**config.mk**
```make
export PLATFORM = ihp-sg13g2
export DESIGN_NAME = ac_bmc_aux_seq
export DESIGN_NICKNAME = d
export VERILOG_FILES = /design/src/rtl/ac_pwrseq_pkg.sv /design/src/rtl/ac_seq_timer.sv /design/src/rtl/ac_bmc_aux_seq.sv
export SDC_FILE = /design/constraint.sdc
export NUM_CORES = 1
export LEC_CHECK = 0
export ABC_AREA = 1
export BUFFER_PORTS_ARGS = -buffer_cell sg13g2_buf_2
export CORE_MARGIN = 25
export CORE_UTILIZATION = 65
export CTS_BUF_LIST = sg13g2_buf_8
export CTS_CLUSTER_SIZE = 4
export DETAILED_ROUTE_END_ITERATION = 8
export HOLD_SLACK_MARGIN = 0.1
export PLACE_DENSITY = 0.95
export RECOVER_POWER = 25
export SLEW_MARGIN = 20
export SYNTH_ARGS = -nofsm -noshare
export SYNTH_HDL_FRONTEND = slang
export SYNTH_SLANG_ARGS = --single-unit
```
**constraint.sdc**
```tcl
create_clock -name iClk -period 3.4 [get_ports iClk]
set_input_delay 0.51 -clock iClk [delete_from_list [all_inputs] [get_ports iClk]]
set_output_delay 0.51 -clock iClk [all_outputs]
set_load 0.02 [all_outputs]
```
**src/rtl/ac_pwrseq_pkg.sv**
```systemverilog
// ac_pwrseq_pkg: shared state encodings, 2 MHz tick constants and fault-code bit positions
package ac_pwrseq_pkg;

    typedef enum logic [2:0] {
        ST_INIT     = 3'd0,
        ST_P2V5_ON  = 3'd1,
        ST_P1V2_ON  = 3'd2,
        ST_P1V8_ON  = 3'd3,
        ST_BMC_OK   = 3'd4,
        ST_P1V8_OFF = 3'd5,
        ST_P1V2_OFF = 3'd6,
        ST_P2V5_OFF = 3'd7
    } seq_state_t;

    localparam int CNT_W = 17;

    localparam logic [CNT_W-1:0] T_10uS_2M = 17'd20;
    localparam logic [CNT_W-1:0] T_4mS_2M  = 17'd8000;
    localparam logic [CNT_W-1:0] T_20mS_2M = 17'd40000;

    localparam int FLT_P2V5 = 0;
    localparam int FLT_P1V2 = 1;
    localparam int FLT_P1V8 = 2;

    function automatic logic [2:0] on_rail(seq_state_t s);
        on_rail = '0;
        on_rail[FLT_P2V5] = (s == ST_P2V5_ON);
        on_rail[FLT_P1V2] = (s == ST_P1V2_ON);
        on_rail[FLT_P1V8] = (s == ST_P1V8_ON);
    endfunction

endpackage

```
**src/rtl/ac_seq_timer.sv**
```systemverilog
// ac_seq_timer: load/enable up-counter that saturates at a limit and flags reaching it
module ac_seq_timer
    import ac_pwrseq_pkg::*;
(
    input  logic             iClk,
    input  logic             iRst_n,
    input  logic             iLoad,
    input  logic             iEn,
    input  logic [CNT_W-1:0] iLimit,
    output logic             oDone
);

    logic [CNT_W-1:0] cnt;

    assign oDone = cnt >= iLimit;

    // Clear on load, otherwise count up and hold once the limit is reached
    always_ff @(posedge iClk or negedge iRst_n)
        if (!iRst_n) cnt <= '0;
        else if (iLoad) cnt <= '0;
        else if (iEn && !oDone) cnt <= cnt + 1'b1;

endmodule

```
**src/rtl/ac_bmc_aux_seq.sv**
```systemverilog
// ac_bmc_aux_seq: S5/AUX sequencer for the BMC P2V5/P1V2/P1V8 rails with timeout and drop fault latch
module ac_bmc_aux_seq
    import ac_pwrseq_pkg::*;
(
    input  logic       iClk,
    input  logic       iRst_n,
    input  logic       iBMC_PWR_EN,
    input  logic       iPWRGD_P2V5_BMC_AUX,
    input  logic       iPWRGD_P1V2_BMC_AUX,
    input  logic       iPWRGD_P1V8_BMC_AUX,
    input  logic       iFLT_CLR,
    output logic       oFM_P2V5_BMC_EN,
    output logic       oFM_P1V2_BMC_EN,
    output logic       oFM_P1V8_BMC_EN,
    output logic       oPWRGD_P1V8_BMC_AUX,
    output logic       oBMC_PWRGD,
    output logic       oRST_SRST_BMC_N,
    output logic       oPCH_PWR_EN,
    output logic       oBMC_PWR_FLT,
    output logic [2:0] oBMC_FLT_CODE
);

    seq_state_t       state, prev_state;
    logic [2:0]       pg_meta, spg, spg_d;
    logic [2:0]       rail, en_vec, drop, to_code;
    logic [CNT_W-1:0] stage_limit;
    logic             stage_hit, stage_done, pg_rail, pg_off, srst_done, abort;

    assign rail       = on_rail(state);
    assign pg_rail    = |(rail & spg);
    assign pg_off     = state == ST_P1V8_OFF ? spg[FLT_P1V8] :
                        state == ST_P1V2_OFF ? spg[FLT_P1V2] : spg[FLT_P2V5];
    assign stage_done = (state == prev_state) && stage_hit;
    assign en_vec     = {oFM_P1V8_BMC_EN, oFM_P1V2_BMC_EN, oFM_P2V5_BMC_EN};
    assign drop       = en_vec & spg_d & ~spg;
    assign to_code    = (stage_done && !pg_rail) ? rail : 3'b000;
    assign abort      = (oBMC_PWR_FLT || !iBMC_PWR_EN) &&
                        (state inside {ST_P2V5_ON, ST_P1V2_ON, ST_P1V8_ON, ST_BMC_OK});

    // While an ON rail is still waiting for PWRGD the stage timer runs on to the timeout;
    // otherwise it only needs to reach the minimum stage time
    always_comb stage_limit = (|rail && !pg_rail) ? T_4mS_2M : T_10uS_2M;

    ac_seq_timer u_stage_tmr (
        .iClk   (iClk),
        .iRst_n (iRst_n),
        .iLoad  (state != prev_state),
        .iEn    (1'b1),
        .iLimit (stage_limit),
        .oDone  (stage_hit)
    );

    // SRST# is a registered output, so the flag fires one count early to release on the 40000th edge
    ac_seq_timer u_srst_tmr (
        .iClk   (iClk),
        .iRst_n (iRst_n),
        .iLoad  (state != ST_BMC_OK),
        .iEn    (state == ST_BMC_OK),
        .iLimit (T_20mS_2M - 1'b1),
        .oDone  (srst_done)
    );

    // Two-flop PWRGD synchronizers, one-cycle history for drop detection, registered P1V8 good
    always_ff @(posedge iClk or negedge iRst_n)
        if (!iRst_n) begin
            pg_meta             <= '0;
            spg                 <= '0;
            spg_d               <= '0;
            oPWRGD_P1V8_BMC_AUX <= 1'b0;
        end else begin
            pg_meta             <= {iPWRGD_P1V8_BMC_AUX, iPWRGD_P1V2_BMC_AUX, iPWRGD_P2V5_BMC_AUX};
            spg                 <= pg_meta;
            spg_d               <= spg;
            oPWRGD_P1V8_BMC_AUX <= spg[FLT_P1V8] && oFM_P1V8_BMC_EN;
        end

    // Fault latch: accumulates drop and timeout sources, cleared only from INIT
    always_ff @(posedge iClk or negedge iRst_n)
        if (!iRst_n) begin
            oBMC_PWR_FLT  <= 1'b0;
            oBMC_FLT_CODE <= '0;
        end else if (iFLT_CLR && state == ST_INIT) begin
            oBMC_PWR_FLT  <= 1'b0;
            oBMC_FLT_CODE <= '0;
        end else if (|(drop | to_code)) begin
            oBMC_PWR_FLT  <= 1'b1;
            oBMC_FLT_CODE <= oBMC_FLT_CODE | drop | to_code;
        end

    // Sequencer: rails up in order, orderly shutdown on fault or request removal
    always_ff @(posedge iClk or negedge iRst_n)
        if (!iRst_n) begin
            state           <= ST_INIT;
            prev_state      <= ST_INIT;
            oFM_P2V5_BMC_EN <= 1'b0;
            oFM_P1V2_BMC_EN <= 1'b0;
            oFM_P1V8_BMC_EN <= 1'b0;
            oBMC_PWRGD      <= 1'b0;
            oPCH_PWR_EN     <= 1'b0;
            oRST_SRST_BMC_N <= 1'b0;
        end else begin
            prev_state <= state;
            if (abort) begin
                state           <= ST_P1V8_OFF;
                oFM_P1V8_BMC_EN <= 1'b0;
                oBMC_PWRGD      <= 1'b0;
                oPCH_PWR_EN     <= 1'b0;
                oRST_SRST_BMC_N <= 1'b0;
            end else begin
                case (state)
                    ST_INIT:
                        if (iBMC_PWR_EN && !oBMC_PWR_FLT) begin
                            state           <= ST_P2V5_ON;
                            oFM_P2V5_BMC_EN <= 1'b1;
                        end
                    ST_P2V5_ON:
                        if (spg[FLT_P2V5] && stage_done) begin
                            state           <= ST_P1V2_ON;
                            oFM_P1V2_BMC_EN <= 1'b1;
                        end
                    ST_P1V2_ON:
                        if (spg[FLT_P1V2] && stage_done) begin
                            state           <= ST_P1V8_ON;
                            oFM_P1V8_BMC_EN <= 1'b1;
                        end
                    ST_P1V8_ON:
                        if (spg[FLT_P1V8] && stage_done) begin
                            state       <= ST_BMC_OK;
                            oBMC_PWRGD  <= 1'b1;
                            oPCH_PWR_EN <= 1'b1;
                        end
                    ST_BMC_OK:
                        if (srst_done) oRST_SRST_BMC_N <= 1'b1;
                    ST_P1V8_OFF:
                        if (!pg_off && stage_done) begin
                            state           <= ST_P1V2_OFF;
                            oFM_P1V2_BMC_EN <= 1'b0;
                        end
                    ST_P1V2_OFF:
                        if (!pg_off && stage_done) begin
                            state           <= ST_P2V5_OFF;
                            oFM_P2V5_BMC_EN <= 1'b0;
                        end
                    ST_P2V5_OFF:
                        if (!pg_off && stage_done) state <= ST_INIT;
                    default: begin
                        state           <= ST_INIT;
                        oFM_P2V5_BMC_EN <= 1'b0;
                        oFM_P1V2_BMC_EN <= 1'b0;
                        oFM_P1V8_BMC_EN <= 1'b0;
                        oBMC_PWRGD      <= 1'b0;
                        oPCH_PWR_EN     <= 1'b0;
                        oRST_SRST_BMC_N <= 1'b0;
                    end
                endcase
            end
        end

endmodule

```
After elaboration in Yosys (flattened, before gate mapping)
Cells that the tools add are included.
{"block": "word_totals", "in_bits": 7, "register_bits": 59, "word_cells": 124}
{"block": "op_classes", "n_lt_le_gt_ge": 2, "add_sub_neg": 2, "reduce_logical": 40, "eq_ne": 22, "n_bitwise": 8, "muxes": 35}
{"op": "two-way mux 17 bit", "n": 4}
{"op": "adder 17 x 1 -> 17 bit (second input constant)", "n": 2}
{"op": "two-way mux 3 bit", "n": 11}
{"op": "case mux 3 bit (7 select lines)", "n": 1}
{"op": "nonzero test 2 bit", "n": 10}
{"op": ">= comparator 17 x 13 -> 1 bit", "n": 1}
{"op": ">= comparator 17 x 16 -> 1 bit (second input constant)", "n": 1}
{"op": "two-way mux 1 bit", "n": 16}
{"op": "two-way mux 13 bit", "n": 1}
{"op": "== test 3 bit (second input constant)", "n": 4}
{"op": "logical AND 1 bit", "n": 12}
{"op": "inequality test 2 x 1 -> 1 bit (second input constant)", "n": 5}
{"op": "bitwise AND 3 bit", "n": 3}
{"op": "inequality test 3 x 1 -> 1 bit (second input constant)", "n": 3}
{"op": "inequality test 3 x 2 -> 1 bit (second input constant)", "n": 3}
{"op": "OR 3 bit", "n": 3}
{"op": "OR reduction 3 bit", "n": 3}
{"op": "AND reduction 4 bit", "n": 2}
{"op": "AND reduction 8 bit", "n": 1}
{"op": "nonzero test 8 bit", "n": 1}
{"op": "== test 3 x 2 -> 1 bit (second input constant)", "n": 2}
{"op": "inequality test 3 bit (second input constant)", "n": 2}
{"op": "AND reduction 2 bit", "n": 3}
{"op": "zero test 1 bit", "n": 5}
{"op": "other kinds (9)", "n": 10}

Longest topological paths before layout
Gate-level depths: netlist (run 1).
{"block": "logic_depth", "word_depth": 14, "depth_mapped": 15, "mapped_depth_nobuf": 14}

Modules after synthesis
From an unflattened synthesis (run 1), not the netlist that was laid out.
{"block": "unflattened", "hier_cells": 563, "area_unflattened_um2": 6855.9}
{"module": "ac_seq_timer", "area_each_um2": 2360.2, "cells_per_inst": 212, "n_inst": 2, "seq_area_each_um2": 832.8}
{"module": "ac_bmc_aux_seq", "area_each_um2": 2135.5, "cells_per_inst": 139, "n_inst": 1, "seq_area_each_um2": 1224.7}

Worst setup path after synthesis (run 1)
Ideal clock, no wire load.
{"block": "synth_path", "kind": "register -> register", "startpoint": "reg state[2]", "endpoint": "reg state[2]", "arrival_ns": 1.246, "slack_ns": 2.034, "path_stages_with_launch": 16, "cell_sequence": "dfrbpq_1 -> buf_16 -> inv_4 -> nand3_1 -> nor2b_2 -> nor2_1 -> nand3_1 -> nand2_2 -> nand2_2 -> nand2_2 -> o21ai_1 -> nand2_1 -> nor2_2 -> nand2_2 -> nand2_1 -> nand2_1"}
{"block": "synth_via", "elab_chain_cells": 11}
{"element": "from (decl)", "line": "ac_bmc_aux_seq.sv:23", "rtl": "seq_state_t state, prev_state;"}
{"element": "from (signal assigned)", "line": "ac_bmc_aux_seq.sv:93", "rtl": "state <= ST_INIT;"}
{"element": "from (signal assigned)", "line": "ac_bmc_aux_seq.sv:104", "rtl": "state <= ST_P1V8_OFF;"}
{"element": "from (signal assigned)", "line": "ac_bmc_aux_seq.sv:113", "rtl": "state <= ST_P2V5_ON;"}
{"element": "== test 3 x 1 -> 1 bit, or another cell as far along", "line": "ac_pwrseq_pkg.sv:27, ac_bmc_aux_seq.sv:38, ac_bmc_aux_seq.sv:110"}
{"element": "bitwise AND 3 bit", "line": "ac_bmc_aux_seq.sv:30", "rtl": "assign pg_rail = |(rail & spg);"}
{"element": "OR reduction 3 bit", "line": "ac_bmc_aux_seq.sv:30"}
{"element": "zero test 1 bit", "line": "ac_bmc_aux_seq.sv:42", "rtl": "always_comb stage_limit = (|rail && !pg_rail) ? T_4mS_2M : T_10uS_2M;"}
{"element": "logical AND 1 bit", "line": "ac_bmc_aux_seq.sv:42"}
{"element": "two-way mux 13 bit", "line": "ac_bmc_aux_seq.sv:42"}
{"element": ">= comparator 17 x 13 -> 1 bit", "line": "ac_seq_timer.sv:15", "rtl": "assign oDone = cnt >= iLimit;"}
{"element": "logical AND 1 bit", "line": "ac_bmc_aux_seq.sv:33", "rtl": "assign stage_done = (state == prev_state) && stage_hit;"}
{"element": "logical AND 1 bit (on tied branches)"}
{"element": "inequality test 3 bit (no source line), or another cell as far along"}
{"element": "AND reduction 8 bit (no source line)"}
Parallel ways exist; a longest one is shown, timed or not.
A chain may end at the register's enable or synchronous reset.

Final worst setup path (run 1)
{"block": "layout_path", "startpoint": "reg state[1]", "endpoint": "reg state[2]"}
Same word-level chain as after synthesis.

==> results.sh, run 1 <==
export IMPL_grt_pass1_wl_um=14180
export IMPL_layout_min_cycle_time_ns=1.925
export IMPL_viasPerCell=6.289
export IMPL_p_leak_uw=0.1631
export IMPL_wl_metal2_um=4612
export IMPL_clockBufferDepth=2
export IMPL_setup_viol=0
export IMPL_crit_arrival_ns=2.03
export IMPL_postRouteAntennaNets=0
export IMPL_min_from="pg_meta[1]"
export IMPL_status="finished with violations"
export IMPL_route_detailed_drc=0
export IMPL_whs_path_depth=0
export IMPL_ios=18
export IMPL_antenna_cells=0
export IMPL_clk_pin_slew_ns=0.03
export IMPL_syn_area_mm2=0.005249
export IMPL_syn2layout_area_growth_pct=10.65
export IMPL_fmax_ghz=0.5196
export IMPL_post_cts_resized=0
export IMPL_post_route_period_util=0.5661
export IMPL_timing_rr_start="state[1]"
export IMPL_synth_cells=340
export IMPL_startpoint_type="register"
export IMPL_ys_types=28
export IMPL_metal4_usage=0.003783
export IMPL_wl_metal4_um=645
export IMPL_final_cell_count_no_fill=387
export IMPL_fillers=302
export IMPL_yosysSeqAreaShare=0.5506
export IMPL_synth_seq_cells=59
export IMPL_hold_buffers=0
export IMPL_die_w_um=139.9
export IMPL_postSynthAreaPerCell_um2=15.44
export IMPL_maxSlewHeadroom=0.8615
export IMPL_metal3_usage=0.09364
export IMPL_cts_root_buf="buf_8"
export IMPL_dp_slack_ns=1.528
export IMPL_drt_initial_drc_count=185
export IMPL_clk_insertion_delay_late_ns=0.22
export IMPL_grt_max_degree=17
export IMPL_core_mm2=0.007762
export IMPL_nWellTaps=0
export IMPL_setup_slack_ns=1.475
export IMPL_maxCapViolCount=0
export IMPL_r2r_slack_ns=1.48
export IMPL_cts_tree="done"
export IMPL_whs_endpoint="spg[1]"
export IMPL_dp_cells=365
export IMPL_rsz0062_at_grt="no"
export IMPL_place_gp_congestion=0.4901
export IMPL_hpwl_um=6632
export IMPL_first_global_vias=2363
export IMPL_fin_util=0.7482
export IMPL_vias=2434
export IMPL_violations="max-fanout violations"
export IMPL_io_buffers=17
export IMPL_fin_skew_ns=0.006068
export IMPL_synth_compound_area_frac=0.07362
export IMPL_top_usage_layer="Metal2"
export IMPL_antenna_found_initial=0
export IMPL_drive_gt1_frac=0.1137
export IMPL_crit_path_start="state[1]"
export IMPL_dieArea_mm2=0.01956
export IMPL_synth_comb_area_leader="simple AND/OR/NAND/NOR gates"
export IMPL_peakVddDrop_v=0.001953
export IMPL_cts_htree_levels=4
export IMPL_dieHeight_um=139.9
export IMPL_synth_xor_area_frac=0.008296
export IMPL_r2r_cells=15
export IMPL_wl_per_cell_um=22.44
export IMPL_timing_rr_end="state[2]"
export IMPL_metal3_length_um=3414
export IMPL_routed_wl_um=8684
export IMPL_tns_ns=0
export IMPL_synthSimpleGateAreaFrac=0.2910
export IMPL_crit_type="reg -> reg"
export IMPL_critical_path_required_ns=3.50
export IMPL_drv_fanout=1
export IMPL_cts_made_buffers=17
export IMPL_cts_sinks=59
export IMPL_hold_violations=0
export IMPL_initial_utilization=0.6763
export IMPL_path_max_fanout=7
export IMPL_cts_setup_buffers=0
export IMPL_min_path_type="reg -> reg"
export IMPL_p_per_area_mw_per_mm2=354.3
export IMPL_synth_nets=347
export IMPL_nNetsFinal=391
export IMPL_synth_warnings=1
export IMPL_maxSlewViolCount=0
export IMPL_fp_row_count=23
export IMPL_muxShareOfSynthArea=0
export IMPL_dr_pass1_iters=4
export IMPL_worst_setup_path_end_kind="register"
export IMPL_grt_usage=0.06483
export IMPL_grt_ovfl_total=0
export IMPL_global_route_usage_metal2=0.1716
export IMPL_tightest_slew_ns=0.3472
## worst max-delay path by stage
stage / to / cells past startpoint
finish: state[2] / 15
global route: state[1] / 15
CTS: state[1] / 11
detailed placement: state[2] / 11
global placement: state[0] / 15
floorplan: state[2] / 15
## synth_stat cells (all sizes together)
library cell,n,area share
nand4,5,0.010
nand2b,3,0.0052
nor2b,15,0.027
a21oi,13,0.022
buf,9,0.028
nand2,42,0.062
and2,4,0.0069
o21ai,24,0.041
a221oi,1,0.0028
a21o,2,0.0048
nor3,23,0.040
xnor2,3,0.0083
nor4,3,0.0083
a22oi,1,0.0021
dfrbpq,59,0.55
inv,45,0.049
nor2,63,0.088
and3,1,0.0024
nand3,24,0.041
## cell families (layout without fill, tap and decap cells)
family,after synthesis,in the layout
XOR/XNOR,3,3
AO/OA/AOI/OAI,41,41
flip-flops,59,59
AND/OR/NAND/NOR,183,183
buffers and inverters,54,101
## critical path: stages (launching register included)
cell,delay (ns)
dfrbpq_1,0.19
buf_1,0.19
nand3_1,0.28
nor2b_2,0.08
nor2_1,0.07
nand3_1,0.06
nand2_2,0.07
nand2_2,0.07
buf_1,0.14
nand2_2,0.13
o21ai_1,0.12
nand2_1,0.09
nor2_2,0.13
nand2_2,0.10
nand2_1,0.05
nand2_1,0.05
## flip-flops by register name (all words and copies together), names as in the netlist
name / count
oRST_SRST_BMC_N: 1
prev_state: 3
u_stage_tmr.cnt: 17
oFM_P1V8_BMC_EN: 1
state: 3
oFM_P2V5_BMC_EN: 1
oPCH_PWR_EN: 1
oFM_P1V2_BMC_EN: 1
spg_d: 3
u_srst_tmr.cnt: 17
pg_meta: 3
oPWRGD_P1V8_BMC_AUX: 1
spg: 3
oBMC_FLT_CODE: 3
oBMC_PWR_FLT: 1
## layout make-up
class	instances	area [um2]	area share
clock inverters	5	27.22	0.004686
inverters	45	255.8	0.04405
flip-flops and latches	59	2890	0.4977
repair buffers	34	275.8	0.04749
clock buffers	17	401.0	0.06904
multi-input cells	227	1958	0.3371
## layout by cell type (no fill, tap or decap), drive strengths merged
cell / netlist / final
a21o: 2 / 2
a21oi: 13 / 13
a221oi: 1 / 1
a22oi: 1 / 1
and2: 4 / 4
and3: 1 / 1
buf: 9 / 51
dfrbpq: 59 / 59
inv: 45 / 50
nand2: 42 / 42
nand2b: 3 / 3
nand3: 24 / 24
nand4: 5 / 5
nor2: 63 / 63
nor2b: 15 / 15
nor3: 23 / 23
nor4: 3 / 3
o21ai: 24 / 24
xnor2: 3 / 3
## metal layers
| layer | up-vias | part of all wire |
|---|---|---|
| Metal5 | - | 0.0013 |
| Metal4 | 2 | 0.074 |
| Metal3 | 118 | 0.39 |
| Metal2 | 1079 | 0.53 |
| Metal1 | 1235 | - |
## through the flow
| step | hold slack [ns] | cell area [um2] | power [uW] |
|---|---|---|---|
| after floorplan | 0.1836 | 5249 | 1409 |
| after global placement | 0.1844 | 5382 | 1465 |
| after detailed placement | 0.1848 | 5382 | 1495 |
| after CTS | 0.1919 | 5810 | 2064 |
| after global routing | 0.1976 | 5808 | 2152 |
| final | 0.1919 | 5808 | 2057 |
## power by group
part           switching (uW)  internal, uW
Clock                     195           367
Sequential               42.4          1050
Combinational             273           130
Total                     510          1550
(Power assumes the default switching activity.)
==> run 2, diff against run 1 <==
ABC_AREA = 0   (was 1)
CORE_UTILIZATION = 55   (was 65)
PLACE_DENSITY = 0.91   (was 0.95)
clock period = 1.6 ns   (was 3.4 ns; I/O delays follow)
==> run 2 against run 1 <==
Compared with the run above: the flow still finishes with violations (max-fanout violations); die area increased by 11%; clock power increased by 110%; sequential power increased by 110%; routed wire length decreased by 3.9%; global-route usage decreased by 0.82 points; clock skew decreased by 0.0015 ns; setup slack got worse by 1.4 ns; first-iteration DRC count increased by 37%; register-to-register slack got worse by 1.4 ns; sequential cell count unchanged; worst hold slack about the same; critical endpoint is now state[0]; highest routed layer is now Metal4.
==> results.sh, run 2 <==
export IMPL_antenna_found_initial=0
export IMPL_peakVddDrop_v=0.004716
export IMPL_drt_initial_drc_count=253
export IMPL_crit_path_cell_trace="buf_1 -> buf_1 -> inv_1 -> a221oi_1 -> a21o_1 -> a21o_1 -> a221oi_1 -> a21o_1"
export IMPL_syn2layout_area_growth_pct=14.85
export IMPL_yosysSeqAreaShare=0.5514
export IMPL_first_global_vias=2396
export IMPL_viasPerCell=6.473
export IMPL_placed_cell_area_mm2=0.005541
export IMPL_hpwl_um=6061
export IMPL_mostFrequentLayoutCells="dfrbpq_1, nor2_1, buf_1, o21ai_1, nand2_1"
export IMPL_reg_top3="u_srst_tmr.cnt (17), u_stage_tmr.cnt (17)"
export IMPL_p_per_area_mw_per_mm2=713.1
export IMPL_tightest_slew_ns=0.3432
export IMPL_routed_wl_um=8341
export IMPL_core_mm2=0.009163
export IMPL_clk_pin_slew_ns=0.03
export IMPL_vias=2382
export IMPL_yosysMostFrequentCell="dfrbpq_1"
export IMPL_cts_htree_levels=4
export IMPL_nNetsFinal=372
export IMPL_worst_setup_path_end_kind="register"
export IMPL_stdcell_area_mm2=0.006020
export IMPL_hold_violations=0
export IMPL_fin_skew_ns=0.004598
export IMPL_synth_nets=312
export IMPL_antenna_cells=0
export IMPL_cp_common_cell="a21o_1"
export IMPL_io_buffers=17
export IMPL_postSynthAreaPerCell_um2=17.19
export IMPL_grt_ovfl_total=0
export IMPL_setup_viol=0
export IMPL_wl_metal4_um=399
export IMPL_ios=18
export IMPL_fmax_ghz=0.6775
export IMPL_slowest_stage="dfrbpq_1"
export IMPL_crit_type="reg -> reg"
export IMPL_nWellTaps=0
export IMPL_violations="max-fanout violations"
export IMPL_clockBufferDepth=2
export IMPL_status="finished with violations"
export IMPL_synth_cells=305
export IMPL_crit_arrival_ns=1.58
export IMPL_synth_common_cells="dfrbpq_1, nor2_1, o21ai_1, nand2_1"
export IMPL_die_w_um=147.6
export IMPL_cts_tree="done"
export IMPL_wl_per_cell_um=22.67
export IMPL_final_common_cell="dfrbpq_1"
export IMPL_synth_warnings=1
export IMPL_grt_usage=0.05661
export IMPL_syn_area_mm2=0.005242
export IMPL_post_route_period_util=0.9225
export IMPL_p_leak_uw=0.2319
export IMPL_dieHeight_um=147.6
export IMPL_initial_utilization=0.5721
export IMPL_drv_fanout=1
export IMPL_drive_gt1_frac=0.09511
export IMPL_yosys_area_top_type="dfrbpq_1"
export IMPL_cts_root_buf="buf_8"
export IMPL_clk_insertion_delay_late_ns=0.22
export IMPL_grt_pass1_wl_um=14080
export IMPL_layout_min_cycle_time_ns=1.476
export IMPL_metal3_length_um=3519
export IMPL_startpoint_type="register"
export IMPL_maxSlewViolCount=0
export IMPL_cts_sinks=59
export IMPL_min_path_type="reg -> reg"
export IMPL_power_total_uw=4293
export IMPL_fp_row_count=25
export IMPL_synth_seq_cells=59
export IMPL_grt_max_degree=17
export IMPL_critical_path_required_ns=1.70
export IMPL_synth_ff_type="dfrbpq_1"
export IMPL_cts_made_buffers=17
export IMPL_wl_metal2_um=4422
export IMPL_ys_types=27
export IMPL_maxSlewHeadroom=0.8631
export IMPL_top_layer_used="Metal4"
export IMPL_synth_top_cell_area_share=0.5514
export IMPL_path_max_fanout=8
export IMPL_ys_top_cells_by_area="dfrbpq_1, nor2_1, xor2_1"
export IMPL_dieArea_mm2=0.02179
export IMPL_critPathMaxStageDelay_ns=0.24
export IMPL_route_detailed_drc=0
export IMPL_postRouteAntennaNets=0
export IMPL_maxCapViolCount=0
export IMPL_dr_pass1_iters=4
export IMPL_place_gp_congestion=0.5070
-- run 2: power by group --
part	switching, uW	internal [uW]
combinational	553	289
sequential	78.5	2180
clock	415	779
total	1050	3250
-- run 2: logic make-up after synthesis --
family	Yosys count	synth area share
compound gates	59	0.1135
flops	59	0.5514
simple gates	136	0.2292
mux	1	0.003462
buf+inv	24	0.03046
xor+xnor	26	0.07200
-- run 2: path summary, 6_finish.rpt --
kind                            start  slack, ns           endpoint  depth (start not counted)
max in group asynchronous      iRst_n       0.87  u_srst_tmr.cnt[2]                          3
min                        pg_meta[1]       0.19             spg[1]                          0
max                          state[1]       0.12           state[0]                          8
min in group asynchronous      iRst_n       0.42           state[2]                          2
min reg2reg                pg_meta[1]       0.19             spg[1]                          0
max reg2reg                  state[1]       0.12           state[0]                          8
-- run 2: critical path, delay by kind of cell, from the launching register on --
kind	cells	cell delay [ns]
AOI/OAI and AO/OA	5	0.62
buffers and inverters	3	0.50
DFF	1	0.24
-- run 2: through the flow --
step                        util  setup WS, ns  hold WS (ns)    TNS, ns  std cells
final                     0.6570        0.1240        0.1914          0        368
after global routing      0.6570     -0.001914        0.1963  -0.001914        368
after CTS                 0.6551        0.1442        0.1010          0        367
after detailed placement  0.6048        0.1544        0.1842          0        343
after global placement    0.6048        0.1888        0.1857          0        343
after floorplan                -        0.2604        0.1836          0        305
-- run 2: area by class of cell --
class	instances	area, um2
Sequential cell	59	2890
Timing Repair Buffer	53	440.9
Fill cell	445	3143
Clock buffer	17	401.0
Inverter	12	65.32
Multi-Input combinational cell	222	2195
Clock inverter	5	27.22
-- run 2: timing repair --
item | in CTS | in global routing
hold buffers | 2 | 1
setup buffers | 0 | 0
hold endpoints to repair | 2 | 1
gates resized for setup | 0 | 1
setup endpoints to repair | 0 | 1
-- run 2: metal layers --
layer / vias to the layer above / track usage
Metal1: 1214 / -
Metal5: - / 0
Metal2: 1081 / 0.1500
Metal4: 0 / 0.001691
Metal3: 87 / 0.08286
==> run 3, diff against run 2 <==
REMOVE_ABC_BUFFERS = 1   (was default)
==> run 3 against run 2 <==
Compared with the run above: the run still ends with max-fanout violations unresolved; non-clock buffer count down 5; design area decreased by 0.54%; utilization fell by 0.36 points; fmax is 0.34% lower; die area unchanged; critical endpoint is now u_stage_tmr.cnt[8]; critical path type unchanged; routed wire length shrank 1.7%; global-route usage fell by 0.051 points.
==> results.sh, run 3 (same netlist as run 2, synthesis figures left out) <==
export IMPL_post_route_period_util=0.9257
export IMPL_maxCapViolCount=0
export IMPL_p_per_area_mw_per_mm2=710.6
export IMPL_cts_root_buf="buf_8"
export IMPL_grt_max_degree=17
export IMPL_critical_path_required_ns=1.69
export IMPL_dp_cells=338
export IMPL_power_total_uw=4255
export IMPL_worst_setup_path_end_kind="register"
export IMPL_drt_initial_drc_count=167
export IMPL_antenna_cells=0
export IMPL_postRouteAntennaNets=0
export IMPL_place_gp_congestion=0.4769
export IMPL_drv_fanout=1
export IMPL_r2r_slack_ns=0.12
export IMPL_metal3_length_um=3444
export IMPL_cts_tree="done"
export IMPL_setup_viol=0
export IMPL_reg_top3="u_srst_tmr.cnt (17), u_stage_tmr.cnt (17)"
export IMPL_final_cell_count_no_fill=363
export IMPL_rsz0062_at_grt="yes"
export IMPL_p_leak_uw=0.2338
export IMPL_fin_util=0.6535
export IMPL_grt_pass1_wl_um=13870
export IMPL_stdcell_area_mm2=0.005988
export IMPL_startpoint_type="register"
export IMPL_cts_sinks=59
export IMPL_dieHeight_um=147.6
export IMPL_die_w_um=147.6
export IMPL_p_comb_frac=0.189
export IMPL_violations="max-fanout violations"
export IMPL_wl_per_cell_um=22.60
export IMPL_grt_ovfl_total=0
export IMPL_syn2layout_area_growth_pct=14.23
export IMPL_cts_htree_levels=4
export IMPL_power_switching_uw=1018
export IMPL_viasPerCell=6.416
export IMPL_pwr_share_seq=0.532
export IMPL_cts_made_buffers=17
export IMPL_swShare=0.2392
export IMPL_slowest_stage="nor2_1"
export IMPL_tns_ns=0
export IMPL_clk_pin_slew_ns=0.03
export IMPL_hpwl_um=6150
export IMPL_maxSlewViolCount=0
export IMPL_intPower_uw=3237
export IMPL_initial_utilization=0.5721
export IMPL_wl_metal4_um=273
export IMPL_hold_violations=0
export IMPL_min_path_type="reg -> reg"
export IMPL_antenna_found_initial=0
export IMPL_multi_input_area_mm2=0.002197
export IMPL_seqCellArea_mm2=0.002890
export IMPL_fillers=442
export IMPL_status="finished with violations"
export IMPL_dieArea_mm2=0.02179
export IMPL_tightest_slew_ns=0.3145
export IMPL_critPathMaxStageDelay_ns=0.23
export IMPL_crit_path_cell_trace="or4_1 -> nor4_2 -> a22oi_1 -> buf_1 -> nor2_1 -> nand3_1 -> xor2_1 -> nor2_1"
export IMPL_clockBufferDepth=2
export IMPL_clk_insertion_delay_late_ns=0.22
export IMPL_nWellTaps=0
export IMPL_layout_min_cycle_time_ns=1.481
export IMPL_path_max_fanout=7
export IMPL_wl_metal2_um=4465
export IMPL_crit_arrival_ns=1.57
export IMPL_nNetsFinal=367
export IMPL_ios=18
export IMPL_vias=2329
export IMPL_final_common_cell="dfrbpq_1"
export IMPL_io_buffers=17
export IMPL_fin_skew_ns=0.003164
export IMPL_fmax_ghz=0.6752
export IMPL_grt_usage=0.05611
export IMPL_top_layer_used="Metal5"
export IMPL_mostFrequentLayoutCells="dfrbpq_1, nor2_1, buf_1, o21ai_1, nand2_1"
export IMPL_crit_type="reg -> reg"
export IMPL_placed_cell_area_mm2=0.005509
export IMPL_cts_setup_buffers=0
export IMPL_cp_common_cell="nor2_1"
export IMPL_fp_row_count=25
export IMPL_first_global_vias=2411
export IMPL_maxSlewHeadroom=0.8746
export IMPL_route_detailed_drc=0
export IMPL_dr_pass1_iters=4
export IMPL_peakVddDrop_v=0.009669
export IMPL_clkPwrFrac=0.279
export IMPL_core_mm2=0.009163
export IMPL_routed_wl_um=8202
export IMPL_drive_gt1_frac=0.09917
run 3: cell count changes in the layout (fill, tap and decap cells not counted), sizes merged:
cell  delta
buf      -5
run 3: timing repair:
| action | 4_1_cts | 5_1_grt |
|---|---|---|
| hold buffers | 2 | 1 |
| resized for setup | 0 | 1 |
| setup endpoints to repair | 0 | 5 |
| endpoints found under the hold margin | 2 | 1 |
run 3: layout make-up:
cell class              instances  share of cell area
flip-flops and latches         59              0.4827
multi-input cells             222              0.3670
repair buffers                 48             0.06788
clock buffers                  17             0.06697
inverters                      12             0.01091
clock inverters                 5            0.004545
run 3: path summary, 6_finish.rpt:
kind,to,startpoint,cells after the start
max,u_stage_tmr.cnt[8],u_stage_tmr.cnt[8],8
min,spg[1],pg_meta[1],0
max reg2reg,u_stage_tmr.cnt[8],u_stage_tmr.cnt[8],8
min reg2reg,spg[1],pg_meta[1],0
max in group asynchronous,u_stage_tmr.cnt[13],iRst_n,3
min in group asynchronous,u_srst_tmr.cnt[12],iRst_n,1
run 3: power groups by stage:
stage | clock network (uW) | logic (uW) | registers (uW)
floorplan | 0 | 466 | 2320
CTS | 1210 | 794 | 2260
global placement | 0 | 771 | 2270
finish | 1190 | 805 | 2260
global route | 1270 | 903 | 2280
detailed placement | 0 | 787 | 2280
run 3: critical path: cells and delay by family (launching register included):
| kind | cells | cell delay [ns] |
|---|---|---|
| compound gates | 1 | 0.12 |
| buf+inv | 1 | 0.12 |
| simple gates | 5 | 0.77 |
| flops | 1 | 0.21 |
| xor+xnor | 1 | 0.13 |
run 3: stage by stage:
step | hold WS (ns) | worst slack (ns)
3_5_place_dp | 0.1862 | 0.1430
5_1_grt | 0.1995 | -0.02746
4_1_cts | 0.1002 | 0.1129
6_report | 0.1930 | 0.1189
2_1_floorplan | 0.1836 | 0.1184
3_3_place_gp | 0.1872 | 0.2063
run 3: metal layers:
layer,GRT usage,up-vias
Metal1,-,1213
Metal2,0.1471,1048
Metal3,0.08302,64
Metal4,0.002113,4
Metal5,0,-
